File: src/rtl/func_sweep_ctrl_pkg.sv
// Shared definitions for the function sweep sequencer: FSM encoding,
// vector/table widths, the reference truth table and a priority helper.
package func_sweep_ctrl_pkg;

  typedef enum logic [1:0] {
    ST_IDLE = 2'd0,
    ST_RUN  = 2'd1,
    ST_DONE = 2'd2
  } state_t;

  localparam int VEC_W   = 3;
  localparam int TABLE_W = 1 << VEC_W;
  localparam int WAIT_W  = 4;

  // Truth table of a & ~(b & c) indexed by {a,b,c}
  localparam logic [TABLE_W-1:0] EXPECT_DEFAULT = 8'h70;

  // Index of the lowest set bit; 0 when no bit is set
  function automatic logic [VEC_W-1:0] lowest_set(input logic [TABLE_W-1:0] bits);
    logic [VEC_W-1:0] idx;
    idx = '0;
    for (int i = TABLE_W - 1; i >= 0; i--) begin
      if (bits[i]) idx = VEC_W'(i);
    end
    return idx;
  endfunction

endpackage

File: src/rtl/func_sweep_ctrl_func_unit.sv
// Combinational function unit under test: s = a & ~(b & c).
module func_unit (
  input  logic i_a,
  input  logic i_b,
  input  logic i_c,
  output logic o_s
);

  assign o_s = i_a & ~(i_b & i_c);

endmodule

File: src/rtl/func_sweep_ctrl.sv
// Self-running truth-table sweep of func_unit.
// Steps vec through 0..7, waits SETTLE extra cycles per vector, captures
// each result into table_q and raises done at the end of the sweep.
// Optional checker against EXPECT is built when FUNC_SWEEP_CHECK_EN is defined;
// otherwise mismatch and fail_idx are tied low.
//
// state   | meaning
// IDLE    | waiting for start; table_q holds last (possibly partial) result
// RUN     | sweeping vectors, busy=1
// DONE    | sweep complete, done=1, vec held at 7
module func_sweep_ctrl
  import func_sweep_ctrl_pkg::*;
#(
  parameter int                 SETTLE = 0,
  parameter logic [TABLE_W-1:0] EXPECT = EXPECT_DEFAULT
) (
  input  logic               clk,
  input  logic               rst,
  input  logic               start,
  input  logic               abort,
  output logic               busy,
  output logic               done,
  output logic [VEC_W-1:0]   vec,
  output logic [TABLE_W-1:0] table_q,
  output logic               mismatch,
  output logic [VEC_W-1:0]   fail_idx
);

  localparam logic [WAIT_W-1:0] SETTLE_W = WAIT_W'(SETTLE);
  localparam logic [VEC_W-1:0]  VEC_LAST = VEC_W'(TABLE_W - 1);

  state_t               r_state;
  logic [VEC_W-1:0]     r_vec;
  logic [WAIT_W-1:0]    r_wait;
  logic [TABLE_W-1:0]   r_table;
  logic                 r_busy;
  logic                 r_done;

  logic                 w_s;
  logic                 w_start_acc;
  logic                 w_sample;
  logic                 w_last;
  logic [TABLE_W-1:0]   w_table_next;

  func_unit u_func_unit (
    .i_a (r_vec[2]),
    .i_b (r_vec[1]),
    .i_c (r_vec[0]),
    .o_s (w_s)
  );

  // abort beats sampling, so a sample only counts when abort is low
  assign w_start_acc = start && (r_state != ST_RUN);
  assign w_sample    = (r_state == ST_RUN) && !abort && (r_wait == SETTLE_W);
  assign w_last      = w_sample && (r_vec == VEC_LAST);

  // Table as it will look after the current sample lands
  always_comb begin
    w_table_next        = r_table;
    w_table_next[r_vec] = w_s;
  end

  // Sweep FSM with registered status outputs
  always_ff @(posedge clk or posedge rst) begin
    if (rst) begin
      r_state <= ST_IDLE;
      r_vec   <= '0;
      r_wait  <= '0;
      r_table <= '0;
      r_busy  <= 1'b0;
      r_done  <= 1'b0;
    end else begin
      case (r_state)
        ST_IDLE, ST_DONE: begin
          if (start) begin
            r_state <= ST_RUN;
            r_vec   <= '0;
            r_wait  <= '0;
            r_table <= '0;
            r_busy  <= 1'b1;
            r_done  <= 1'b0;
          end
        end
        ST_RUN: begin
          if (abort) begin
            r_state <= ST_IDLE;
            r_vec   <= '0;
            r_wait  <= '0;
            r_busy  <= 1'b0;
          end else if (r_wait != SETTLE_W) begin
            r_wait <= r_wait + 1'b1;
          end else begin
            r_table <= w_table_next;
            r_wait  <= '0;
            if (r_vec == VEC_LAST) begin
              r_state <= ST_DONE;
              r_busy  <= 1'b0;
              r_done  <= 1'b1;
            end else begin
              r_vec <= r_vec + 1'b1;
            end
          end
        end
        default: begin
          r_state <= ST_IDLE;
          r_vec   <= '0;
          r_wait  <= '0;
          r_busy  <= 1'b0;
          r_done  <= 1'b0;
        end
      endcase
    end
  end

`ifdef FUNC_SWEEP_CHECK_EN
  logic               r_mismatch;
  logic [VEC_W-1:0]   r_fail_idx;
  logic [TABLE_W-1:0] w_diff;

  assign w_diff = w_table_next ^ EXPECT;

  // Compare the completed table on the edge that raises done
  always_ff @(posedge clk or posedge rst) begin
    if (rst) begin
      r_mismatch <= 1'b0;
      r_fail_idx <= '0;
    end else if (w_start_acc) begin
      r_mismatch <= 1'b0;
      r_fail_idx <= '0;
    end else if (w_last) begin
      r_mismatch <= |w_diff;
      r_fail_idx <= lowest_set(w_diff);
    end
  end

  assign mismatch = r_mismatch;
  assign fail_idx = r_fail_idx;
`else
  // EXPECT has no effect without the checker; the reduction keeps it referenced
  assign mismatch = 1'b0 & (^EXPECT);
  assign fail_idx = '0;
`endif

  assign busy    = r_busy;
  assign done    = r_done;
  assign vec     = r_vec;
  assign table_q = r_table;

endmodule

File: config.mk
export PLATFORM = ihp-sg13g2
export DESIGN_NAME = func_sweep_ctrl
export DESIGN_NICKNAME = d
export VERILOG_FILES = /design/src/rtl/func_sweep_ctrl_pkg.sv /design/src/rtl/func_sweep_ctrl_func_unit.sv /design/src/rtl/func_sweep_ctrl.sv
export SDC_FILE = /design/constraint.sdc
export NUM_CORES = 1
export LEC_CHECK = 0
export BUFFER_PORTS_ARGS = -buffer_cell sg13g2_buf_2
export CORE_AREA = 18 18 81 84
export DETAILED_ROUTE_END_ITERATION = 6
export DIE_AREA = 0 0 99 102
export PLACE_DENSITY = 0.64
export SLEW_MARGIN = 20
export SYNTH_ARGS = -nofsm -noshare
export SYNTH_HDL_FRONTEND = slang
export SYNTH_SLANG_ARGS = --single-unit
export TNS_END_PERCENT = 5
File: constraint.sdc
create_clock -name clk -period 1.2 [get_ports clk]
set_input_delay 0.06 -clock clk [delete_from_list [all_inputs] [get_ports clk]]
set_output_delay 0.06 -clock clk [all_outputs]
set_load 0.02 [all_outputs]
==> summary.md, run 1 <==
| Metric | Value |
|---|---|
| Outcome | `complete, no violations` |
| Gr ovfl total | `0` |
| Simple-gate portion of the synthesized area | `0.228` |
| Final Power | `0.868 mW` |
| Die area | `a little over 0.01 mm²` |
| IO Pins | `21` |
| Tightest Pin Transition | `~300 ps` |
| Setup violators final | `0` |
| TritonRoute pass-1 iters | `4` |
| Layout cell share with drive strength beyond 1 | `0.181` |
| Core Region | `0.00401 mm²` |
| Die Y | `roughly 100 µm` |
| XOR/XNOR Fraction of Synth Area | `0` |
| CTS max path bufs | `2` |
| Initial core utilization | `0.304` |
| DRT Wirelength | `a little over 2 mm` |
| Drt drc | `0` |
| #FFs+latches synth | `13` |
| Pwr per Cell Area | `650 mW/mm²` |
| Minimum clock period | `about 1000 ps` |
| Fraction of the mapped netlist area in compound gates | `0.149` |
| CTS buffer count | `3` |
| DP Area | `roughly 0.0013 mm²` |
| DRT iter0 DRCs | `35` |
| Antenna violations before repair | `0` |
| Gr usage total | `0.0307` |
| Largest net degree at the start of global routing | `9` |
| WL/cell | `about 22 µm` |
| Cts repair resizes | `0` |
| Metal2 WL | `slightly above 900 µm` |
| Main combinational cell family by area after synthesis | `simple AND/OR/NAND/NOR gates` |
| P_leak | `169 nW` |
| DRT antenna net count | `0` |
| Syn Inst Count | `81` |
| Fin crit share | `0.867` |
| Syn. warnings | `1` |
| Peak VDD IR | `around 3500 µV` |
| Max Clock Skew | `2.10 ps` |
| Via count | `roughly 550` |
| Clock Sinks | `13` |
| Final net count | `99` |
| Crit Path Max Fanout | `7` |
| Final setup TNS | `0 ps` |
| CTS clock-pin slew for the worst setup and hold paths | `approximately 70 ps` |
| Buffers on Ports | `11` |
| CTS H-tree lvls | `1` |
| Post-DP HPWL | `~1.6 mm` |
| Synth Area per Inst | `15.0 µm²` |
| Cell row count | `17` |
| Synth cell types | `21` |
| Worst-Skew Late Latency | `170 ps` |
| Startpoint Class | `flop` |
| CTS tree | `done` |
| Worst setup EP type | `flop` |
| Layout area overhead | `9.69%` |
| Well Taps | `0` |
| Mux contribution to synthesized area | `0` |
| N_diodes | `0` |
| Number of global-route vias before repair | `approximately 590` |
| Critical path data arrival time | `1090 ps` |
| Worst EP required | `1250 ps` |
| Final slew viol count | `0` |
| Post-synthesis cell area | `~0.0012 mm²` |
| Die Wd | `99 µm` |
| Length of routed Metal4 wiring | `around 34 µm` |
| Finished Cell Area | `0.00134 mm²` |
| RePlAce Congestion | `0.476` |
| Hold buffers post-CTS | `0` |
| Postcts setup bufs | `0` |
| # Max-Cap Violations | `0` |
| Crit path kind | `reg2reg` |
| Final Hold Viols | `0` |
| First-pass GRT wire length | `3.33 mm` |
| Reg2reg setup slack | `around 160 ps` |
| Max-fanout violation count | `0` |
| Metal3 wire len | `1.09 mm` |
| Clock Tree Root | `buf_2` |
| Rel. slew slack | `0.882` |
| Hold Crit Class | `in2reg` |
| RSZ-0062 raised after global routing | `false` |
| Max Clock Freq | `0.962 GHz` |
| Register area share after synthesis | `0.523` |
| Routed vias/inst | `between 5 and 6` |
## cells by family (layout without fill, tap and decap cells)
family	count (synthesis)	after routing
simple gates	31	31
other cells	1	9
flops	13	13
compound gates	19	19
buf+inv	17	22
## final timing paths
kind                       depth (start not counted)    endpoint  startpoint
setup reg to reg                                   4        done   r_wait[0]
min in group asynchronous                          2  r_state[1]         rst
max in group asynchronous                          3      vec[0]         rst
hold / removal                                     2  table_q[5]       start
setup / recovery                                   4        done   r_wait[0]
hold reg to reg                                    2  r_state[1]  r_state[1]
## Yosys cell counts (all sizes together)
cell | instances | area [µm²]
a21o | 2 | 25.4
a21oi | 9 | 81.6
a22oi | 1 | 10.8
and3 | 1 | 12.7
buf | 12 | 87.1
dfrbpq | 13 | 637
inv | 5 | 27.2
nand2 | 9 | 65.3
nand2b | 2 | 18.1
nand3 | 2 | 18.1
nand3b | 1 | 12.7
nand4 | 2 | 21.8
nor2 | 9 | 68.9
nor2b | 1 | 9.07
nor3 | 1 | 9.07
nor4 | 2 | 32.7
o21ai | 7 | 63.5
or2 | 1 | 9.07
tielo | 1 | 7.26
## worst max-delay path, stage by stage, from the launching register on
cell      delay (ps)
dfrbpq_1         240
nor4_2           310
and3_2           240
a21oi_1           70
a21oi_1           60
## power by group
group	switching (mW)	total, mW	internal, mW
Sequential	0.0158	0.621	0.606
Clock	0.0823	0.135	0.0527
Combinational	0.0749	0.111	0.0366
## layout make-up
cell class / instances / area, µm²
tie cells: 9 / 65.3
flip-flops and latches: 13 / 637
fillers: 283 / 2670
clock inverters: 1 / 5.44
inverters: 5 / 27.2
multi-input cells: 50 / 459
repair buffers: 13 / 114
clock buffers: 3 / 27.2
## cell usage in the layout (no fill, tap or decap), drive strengths merged
cell / Yosys / layout
nand2b: 2 / 2
a22oi: 1 / 1
tielo: 1 / 9
nand3: 2 / 2
inv: 5 / 6
dfrbpq: 13 / 13
o21ai: 7 / 7
buf: 12 / 16
and3: 1 / 1
a21oi: 9 / 9
a21o: 2 / 2
nor2: 9 / 9
or2: 1 / 1
nand2: 9 / 9
nor4: 2 / 2
nand4: 2 / 2
nor2b: 1 / 1
nor3: 1 / 1
nand3b: 1 / 1
## sequential cells by signal, indices dropped and copies added (netlist names)
register and count:
busy 1, done 1, vec 3, table_q 3, r_wait 4, r_state 1
## routing by layer
metal	part of all wire	global-route usage	up-vias
Metal5	0	0	-
Metal1	-	-	290
Metal2	0.45	0.0686	254
Metal3	0.54	0.0550	8
Metal4	0.017	0	0
## metrics by stage
stage          std cells  setup WS (ps)  hold WS [ps]  utilization
5_1_grt               94           51.9          44.6        0.333
4_1_cts               94            165          51.2        0.333
6_report              94            160          59.5        0.333
3_3_place_gp          90            234           231        0.325
2_1_floorplan         89            293           144            -
3_5_place_dp          90            180           238        0.325
(Power assumes the default switching activity.)
==> run 2, diff against run 1 <==
--- a/config.mk
+++ b/config.mk
@@ -5,11 +5,12 @@
 export SDC_FILE = /design/constraint.sdc
 export NUM_CORES = 1
 export LEC_CHECK = 0
+export ABC_AREA = 1
 export BUFFER_PORTS_ARGS = -buffer_cell sg13g2_buf_2
 export CORE_AREA = 18 18 81 84
 export DETAILED_ROUTE_END_ITERATION = 6
 export DIE_AREA = 0 0 99 102
-export PLACE_DENSITY = 0.64
+export PLACE_DENSITY = 0.69
 export SLEW_MARGIN = 20
 export SYNTH_ARGS = -nofsm -noshare
 export SYNTH_HDL_FRONTEND = slang
==> summary.md, run 2 <==
| Metric | Value |
|---|---|
| Outcome | `complete, no violations` |
| Max Clock Skew | `10.4 ps` |
| Crit Path Max Fanout | `6` |
| Post-DP HPWL | `around 1.9 mm` |
| Layout area overhead | `8.17%` |
| Critical path data arrival time | `1030 ps` |
| Final slew viol count | `0` |
| Synth top cells by count | `nand2_1 (20), dfrbpq_1 (13), buf_1 (12)` |
| Hold buffers post-CTS | `0` |
| Tightest Pin Transition | `176 ps` |
| CTS clock-pin slew for the worst setup and hold paths | `80 ps` |
| Largest register FFs | `4` |
| Peak VDD IR | `8320 µV` |
| CTS H-tree lvls | `1` |
| Drt drc | `0` |
| IO Pins | `21` |
| Gr ovfl total | `0` |
| Pwr per Cell Area | `roughly 770 mW/mm²` |
| Most frequent cells in the layout | `nand2_1 (20), buf_2 (15), dfrbpq_1 (13), nor2_1 (10)` |
| RePlAce Congestion | `0.470` |
| Worst setup EP type | `flop` |
| Antenna violations before repair | `0` |
| Rel. slew slack | `0.930` |
| Clock Tree Root | `buf_2` |
| Layout cell share with drive strength beyond 1 | `0.228` |
| Fin crit share | `0.819` |
| DRT iter0 DRCs | `35` |
| Post-synthesis cell area | `0.00138 mm²` |
| Worst hold margin | `156 ps` |
| N_diodes | `0` |
| First-pass GRT wire length | `3.66 mm` |
| Clock Sinks | `13` |
| Final Power | `1.14 mW` |
| Non-filler instance count after layout | `114` |
| Final net count | `119` |
| Postcts setup bufs | `0` |
| Synth top area share | `0.462` |
| DRT antenna net count | `0` |
| Startpoint Class | `flop` |
| # Max-Cap Violations | `0` |
| Worst EP required | `1240 ps` |
| Largest stage delay, worst path | `260 ps` |
| Final Hold Viols | `0` |
| Core Region | `0.00401 mm²` |
| Routed vias/inst | `~5.5` |
| Number of global-route vias before repair | `603` |
| DRT Wirelength | `2.37 mm` |
| Via count | `around 630` |
| Area leader, netlist | `dfrbpq_1` |
| CTS buffer count | `3` |
| Setup violators final | `0` |
| CTS max path bufs | `2` |
| Synth cell types | `20` |
| Largest net degree at the start of global routing | `9` |
| Cell row count | `17` |
| Register area share after synthesis | `0.462` |
| P_leak | `160 nW` |
| Minimum clock period | `982 ps` |
| #FFs+latches synth | `13` |
| Hold Crit Class | `in2reg` |
| Cts repair resizes | `0` |
| TritonRoute pass-1 iters | `4` |
| Final core utilization | `0.371` |
| Most frequent CP cell | `a21oi_1` |
| Gr usage total | `0.0331` |
| Max-fanout violation count | `0` |
| Most common cell in the netlist | `nand2_1` |
| Biggest register | `r_wait` |
| Main flop type after synthesis | `dfrbpq_1` |
| Die Wd | `99 µm` |
| CP max stage cell | `dfrbpq_1` |
| CTS tree | `done` |
| Max Clock Freq | `roughly 1.0 GHz` |
| Syn. warnings | `1` |
| Worst-Skew Late Latency | `180 ps` |
| Buffers on Ports | `11` |
| Cells after DPL | `110` |
| Synth Area per Inst | `13.5 µm²` |
| Largest cells by area after synthesis | `dfrbpq_1 (46%), nand2_1 (11%), buf_1 (6.3%), nand3_1 (5.9%), nor2_1 (5.3%)` |
| Die area | `0.0101 mm²` |
| WL/cell | `about 21 µm` |
| Die Y | `just over 100 µm` |
| Syn Inst Count | `102` |
| Critical-path cell list | `nand2_1 -> nor2_1 -> nor2b_1 -> a21oi_1 -> a21oi_1` |
| RSZ-0062 raised after global routing | `false` |
| Crit path kind | `reg2reg` |
| Well Taps | `0` |
| Final setup TNS | `0 ps` |
| Initial core utilization | `0.343` |
| Most common cell after layout, fill and taps aside | `nand2_1` |
[run 2: worst paths after layout]
kind                       startpoint         end  slack [ps]  depth (start not counted)
max in group asynchronous         rst  r_state[1]         770                          3
hold / removal                  abort   r_wait[3]         160                          4
hold reg to reg            table_q[5]  table_q[5]         290                          2
setup reg to reg               vec[0]        done         220                          5
setup / recovery               vec[0]        done         220                          5
min in group asynchronous         rst      vec[1]         220                          2
[run 2: area by class of cell]
type | count | area (µm²)
sequential | 13 | 637
inverter | 10 | 61.7
clock inverter | 1 | 5.44
timing repair buffer | 12 | 109
fill | 268 | 2520
clock buffer | 3 | 27.2
multi-input combinational | 66 | 584
tie | 9 | 65.3
[run 2: layer usage]
metal / wire, µm / GRT usage
Metal5: 0 / 0
Metal2: 1380 / 0.0879
Metal3: 955 / 0.0483
Metal4: 34 / 0
[run 2: cell families after synthesis]
| kind of cell | share of synthesized area |
|---|---|
| other cells | 0.00527 |
| flops | 0.462 |
| compound gates | 0.100 |
| buf+inv | 0.108 |
| simple gates | 0.324 |
[run 2: power by group]
| part | internal (mW) | switching (mW) |
|---|---|---|
| logic | 0.0956 | 0.217 |
| registers | 0.643 | 0.0395 |
| clock network | 0.0530 | 0.0916 |
[run 2: critical path, delay by kind of cell, from the launching register on]
kind             cells  cell delay [ps]
AO/OA/AOI/OAI        2              180
flip-flops           1              260
AND/OR/NAND/NOR      3              400
[run 2: per-stage QoR]
stage | setup slack (ps) | cell area, µm²
2_1_floorplan | 324 | 1440
3_3_place_gp | 302 | 1460
3_5_place_dp | 275 | 1460
4_1_cts | 231 | 1490
5_1_grt | 141 | 1490
6_report | 218 | 1490
